[config.mk]
export PLATFORM = ihp-sg13g2
export DESIGN_NAME = booths_multiplier
export DESIGN_NICKNAME = d
export VERILOG_FILES = /design/src/rtl/booths_multiplier.sv
export SDC_FILE = /design/constraint.sdc
export NUM_CORES = 1
export LEC_CHECK = 0
export BUFFER_PORTS_ARGS = -buffer_cell sg13g2_buf_2
export CAP_MARGIN = 10
export CORE_MARGIN = 20
export CORE_UTILIZATION = 45
export CTS_CLUSTER_SIZE = 8
export DETAILED_ROUTE_END_ITERATION = 10
export GPL_ROUTABILITY_DRIVEN = 0
export HOLD_SLACK_MARGIN = 0.06
export PLACE_DENSITY = 0.67
export SETUP_SLACK_MARGIN = 0.2
export SLEW_MARGIN = 5
export SYNTH_ARGS = -nofsm -noshare
export SYNTH_HDL_FRONTEND = slang
export SYNTH_SLANG_ARGS = --single-unit
[constraint.sdc]
create_clock -name clk -period 1.5 [get_ports clk]
set_clock_uncertainty 0.1 [all_clocks]
set_input_delay 0.075 -clock clk [delete_from_list [all_inputs] [get_ports clk]]
set_output_delay 0.075 -clock clk [all_outputs]
set_load 0.01 [all_outputs]
[src/rtl/booths_multiplier.sv]
// Sequential signed multiplier using radix-2 Booth recoding.
// One product every WIDTH+1 cycles; start/done handshake; done is a level held in DONE.
module booths_multiplier #(
  parameter int WIDTH = 4
) (
  input  logic                 clk,
  input  logic                 reset,
  input  logic                 start,
  input  logic [WIDTH-1:0]     multiplicand,
  input  logic [WIDTH-1:0]     multiplier,
  output logic [2*WIDTH-1:0]   product,
  output logic                 done
);

  localparam int CW = $clog2(WIDTH + 1);
  localparam logic [CW-1:0] COUNT_INIT = CW'(WIDTH);
  localparam logic [CW-1:0] COUNT_ONE  = CW'(1);

  localparam logic [1:0] IDLE = 2'd0;
  localparam logic [1:0] BUSY = 2'd1;
  localparam logic [1:0] DONE = 2'd2;

  logic [1:0]         state;
  logic [WIDTH:0]     acc;
  logic [WIDTH-1:0]   q;
  logic               qm1;
  logic [WIDTH-1:0]   m;
  logic [CW-1:0]      count;

  logic [WIDTH:0]     msext;
  logic [WIDTH:0]     sum;
  logic [2*WIDTH+1:0] shifted;
  logic               accept;
  logic               last;

  // Accumulator is one bit wider than M so subtracting the most-negative M cannot overflow.
  always_comb begin
    msext   = {m[WIDTH-1], m};
    sum     = acc;
    case ({q[0], qm1})
      2'b10:   sum = acc - msext;
      2'b01:   sum = acc + msext;
      default: sum = acc;
    endcase
    shifted = {sum[WIDTH], sum, q};
    accept  = start && ((state == IDLE) || (state == DONE));
    last    = (count == COUNT_ONE);
  end

  always_ff @(posedge clk or negedge reset) begin
    if (!reset) begin
      state   <= IDLE;
      acc     <= '0;
      q       <= '0;
      qm1     <= 1'b0;
      m       <= '0;
      count   <= '0;
      product <= '0;
      done    <= 1'b0;
    end else begin
      case (state)
        IDLE, DONE: begin
          if (accept) begin
            m     <= multiplicand;
            acc   <= '0;
            q     <= multiplier;
            qm1   <= 1'b0;
            count <= COUNT_INIT;
            done  <= 1'b0;
            state <= BUSY;
          end
        end
        BUSY: begin
          acc   <= shifted[2*WIDTH+1:WIDTH+1];
          q     <= shifted[WIDTH:1];
          qm1   <= shifted[0];
          count <= count - COUNT_ONE;
          // Final iteration: publish the shifted {A,Q} on the same edge.
          if (last) begin
            product <= shifted[2*WIDTH:1];
            done    <= 1'b1;
            state   <= DONE;
          end
        end
        default: state <= IDLE;
      endcase
    end
  end

endmodule

==> summary.md <==
| Metric | Value |
|---|---|
| Run status | completed |
| Metal3 Routed Length | about 2000 um |
| Required @ worst endpoint | between 1000 and 1500 ps |
| Setup violators final | 0 |
| Vias/cell | 6.032 |
| CP startpoint kind | register |
| Iter 0 DRT Violations | 117 |
| Max clock buf depth | 2 |
| Pins over their fanout limit | 0 |
| Routed wl Metal4 | between 200 and 300 um |
| Final instance area | 3262 um2 |
| Commonest non-fill, non-tap cell in the layout | buf_1 |
| Post-synthesis xor/xnor area fraction | under 10% |
| Largest delay share family, worst path | simple AND/OR/NAND/NOR gates |
| Routed wire length | 5064 um |
| Area occupied by multi-input gates | 1158 um2 |
| Tap cell count | 0 |
| Pre-antenna DRT Iters | 4 |
| Post-placement cell area | ~2800 um2 |
| Fin crit period | 1499 ps |
| Period Utilization, post-route | about 100% |
| # diodes | 0 |
| Share of layout cells above drive strength 1 | approximately 23% |
| Via Count | 1321 |
| Post-synthesis mux area share | 5.036% |
| Largest family of logic cells by synthesized area | simple AND/OR/NAND/NOR gates |
| Slowest CP cell | dfrbpq_2 |
| Starting Density | 47.20% |
| CTS sink cnt | 27 |
| Synth top area cells | dfrbpq_1 52%, mux2_1 5.0%, o21ai_1 5.0% |
| Vias in the first global route | 1300 |
| Most frequent cells in the layout | 31 x buf_1, 27 x buf_2, 22 x dfrbpq_1 |
| Worst stage delay on the critical path | 240 ps |
| Buf+Inv Stages, Crit Path | 3 |
| Chip Height | 114.9 um |
| P&R area growth vs syn | 29.35% |
| RR Endpoint | acc[3] |
| Hold path cells | 1 |
| Avg WL per Cell | ~23 um |
| Max Cap Viol | 0 |
| Pre-CTS WS | 10.40 ps |
| PortBufs | 19 |
| H-tree levels | 2 |
| Signal arrival time at the worst endpoint | 1470 ps |
| Syn_area_per_cell | 17.04 um2 |
| Initial antenna violation count | 0 |
| FF-to-FF Start | m[0] |
| Worst hold endpoint | count[2] |
| Pwr/cell area | around 1100 nW/um2 |
| Final worst setup slack | around 1.5 ps |
| Hold Fails Final Rpt | 0 |
| Worst Hold Class | reg2reg |
| Netlist cell types | 27 |
| NumNets Final | 229 |
| R2r worst-path depth | 10 |
| Gr usage total | 5.376% |
| Die X-Extent | 114.9 um |
| Critical Path Fanout Max | 7 |
| CORE AREA | 5343 um2 |
| Hpwl dp | 3418 um |
| Critical path cell sequence | nand2b_1, nor3_2, a221oi_1, buf_2, buf_8, o21ai_1, nand4_1, buf_2, xor2_1, o21ai_1 |
| RSZ-0062 raised after global routing | yes |
| # IOs | 20 |
| Crit. Startpoint | m[0] |
| Complex-gate fraction of the synthesized area | around 15% |
| Post-Syn Area | ~2500 um2 |
| Wire length on Metal2 | 2803 um |
| ANT nets after route | 0 |
| Die Area | about 13000 um2 |
| Skew-Pair Late Insertion Delay | 210 ps |
| Simple-Gate Fraction of Synth Area | between 20% and 30% |
| Rows | 19 |
| R2R Setup Slk | 1 ps |
| #FFs+latches synth | 27 |
| Final Max Tran Viols | 0 |
| CP Class | reg2reg |
| Register area | 1332 um2 |
| Yosys warns | 1 |
| DRC | 0 |
| Syn_nets | 159 |
| Pin count of the biggest net entering global routing | 9 |
| Max transition margin | 90.83% |
| IR drop worst, VDD | 0.01007 V |
| Worst Min Path Start | count[2] |
| CTS tree | built |
| Post-synthesis sequential area ratio | about 52% |
| Total CTS buffers | 5 |
| Leading area contributor after synthesis | dfrbpq_1 |
| Congestion Overflow GR | 0 |
| Mapped Cells | roughly 150 |
| Yosys top cell area share | 52.45% |
| CP Capture Type | register |
| Slew at the pin with the worst max-slew slack | 230.0 ps |
| Worst-path clk slew | 60 ps |
| Root Buffer | buf_4 |
| Filler instances | around 280 |
| First-pass GRT wire length | about 7800 um |
| F_max | 667.3 MHz |
| Leakage power | around 0.15 uW |
-- per-layer routing --
metal | GRT usage (%) | up-vias | share of wire (%)
Metal5 | 0 | - | 0
Metal4 | 0.6714 | 0 | 5.4
Metal3 | 7.497 | 48 | 39
Metal2 | 14.29 | 589 | 55
Metal1 | - | 684 | -
-- cells by family after synthesis --
group	count (synthesis)
and+or+nand+nor	58
AOI/OAI and AO/OA	39
DFF	27
buffers and inverters	11
muxes	7
xor gates and xnor gates	6
-- metrics by stage --
stage	util (%)	instances	power (uW)	hold WS (ps)	TNS [ps]
6_report	61.05	219	3471	196.5	0
5_1_grt	61.05	219	3670	210.7	-295.0
4_1_cts	60.03	215	3367	196.6	0
3_5_place_dp	51.95	179	2842	134.8	0
3_3_place_gp	51.95	179	2804	133.2	0
2_1_floorplan	-	148	2490	56.02	0
-- what timing repair did --
action | in CTS | in global routing
endpoints found under the setup margin | 6 | 8
hold buffers | 10 | 0
cloned | 0 | 0
gates resized for setup | 11 | 9
pin swaps | 5 | 7
setup buffers | 18 | 4
hold endpoints to repair | 15 | 0
-- flip-flops by register name, summed over array words and instances, names as in the netlist --
register  cells
m             4
qm1           1
state         2
done          1
q             4
product       8
acc           4
count         3
-- how the worst max path moves through the flow --
stage / to / cells past startpoint
final: acc[3] / 10
after global placement: product[7] / 8
after global routing: acc[3] / 10
after floorplan: product[7] / 7
after CTS: acc[3] / 10
after detailed placement: product[7] / 8
-- synthesized netlist by cell type, drive strengths merged --
library cell  number
or3                1
a21oi             14
dfrbpq            27
xor2               2
and3               2
inv                7
o21ai             14
xnor2              4
nand3              1
nor2b              4
and2               3
a221oi             1
or4                2
mux2               7
nor4               1
nand4              3
or2                1
a22oi              6
nand2b             6
buf                4
nor3               7
nand2             14
a21o               4
nor2              13
-- worst reg2reg max path, stage delays in order (launching register included) --
cell	delay (ps)
dfrbpq_2	240
nand2b_1	120
nor3_2	90
a221oi_1	50
buf_2	120
buf_8	80
o21ai_1	90
nand4_1	150
buf_2	120
xor2_1	100
o21ai_1	100
-- layout make-up --
class	count	area share, %
clock buffers	7	2.670
clock inverters	1	0.1669
inverters	7	1.168
multi-input cells	110	35.48
flip-flops and latches	27	40.82
repair buffers	67	19.69
-- power by group --
group / internal (uW) / switching, uW / total (uW)
Clock: 140 / 159 / 299
Sequential: 1470 / 172 / 1640
Combinational: 741 / 793 / 1530
(Power assumes the default switching activity.)
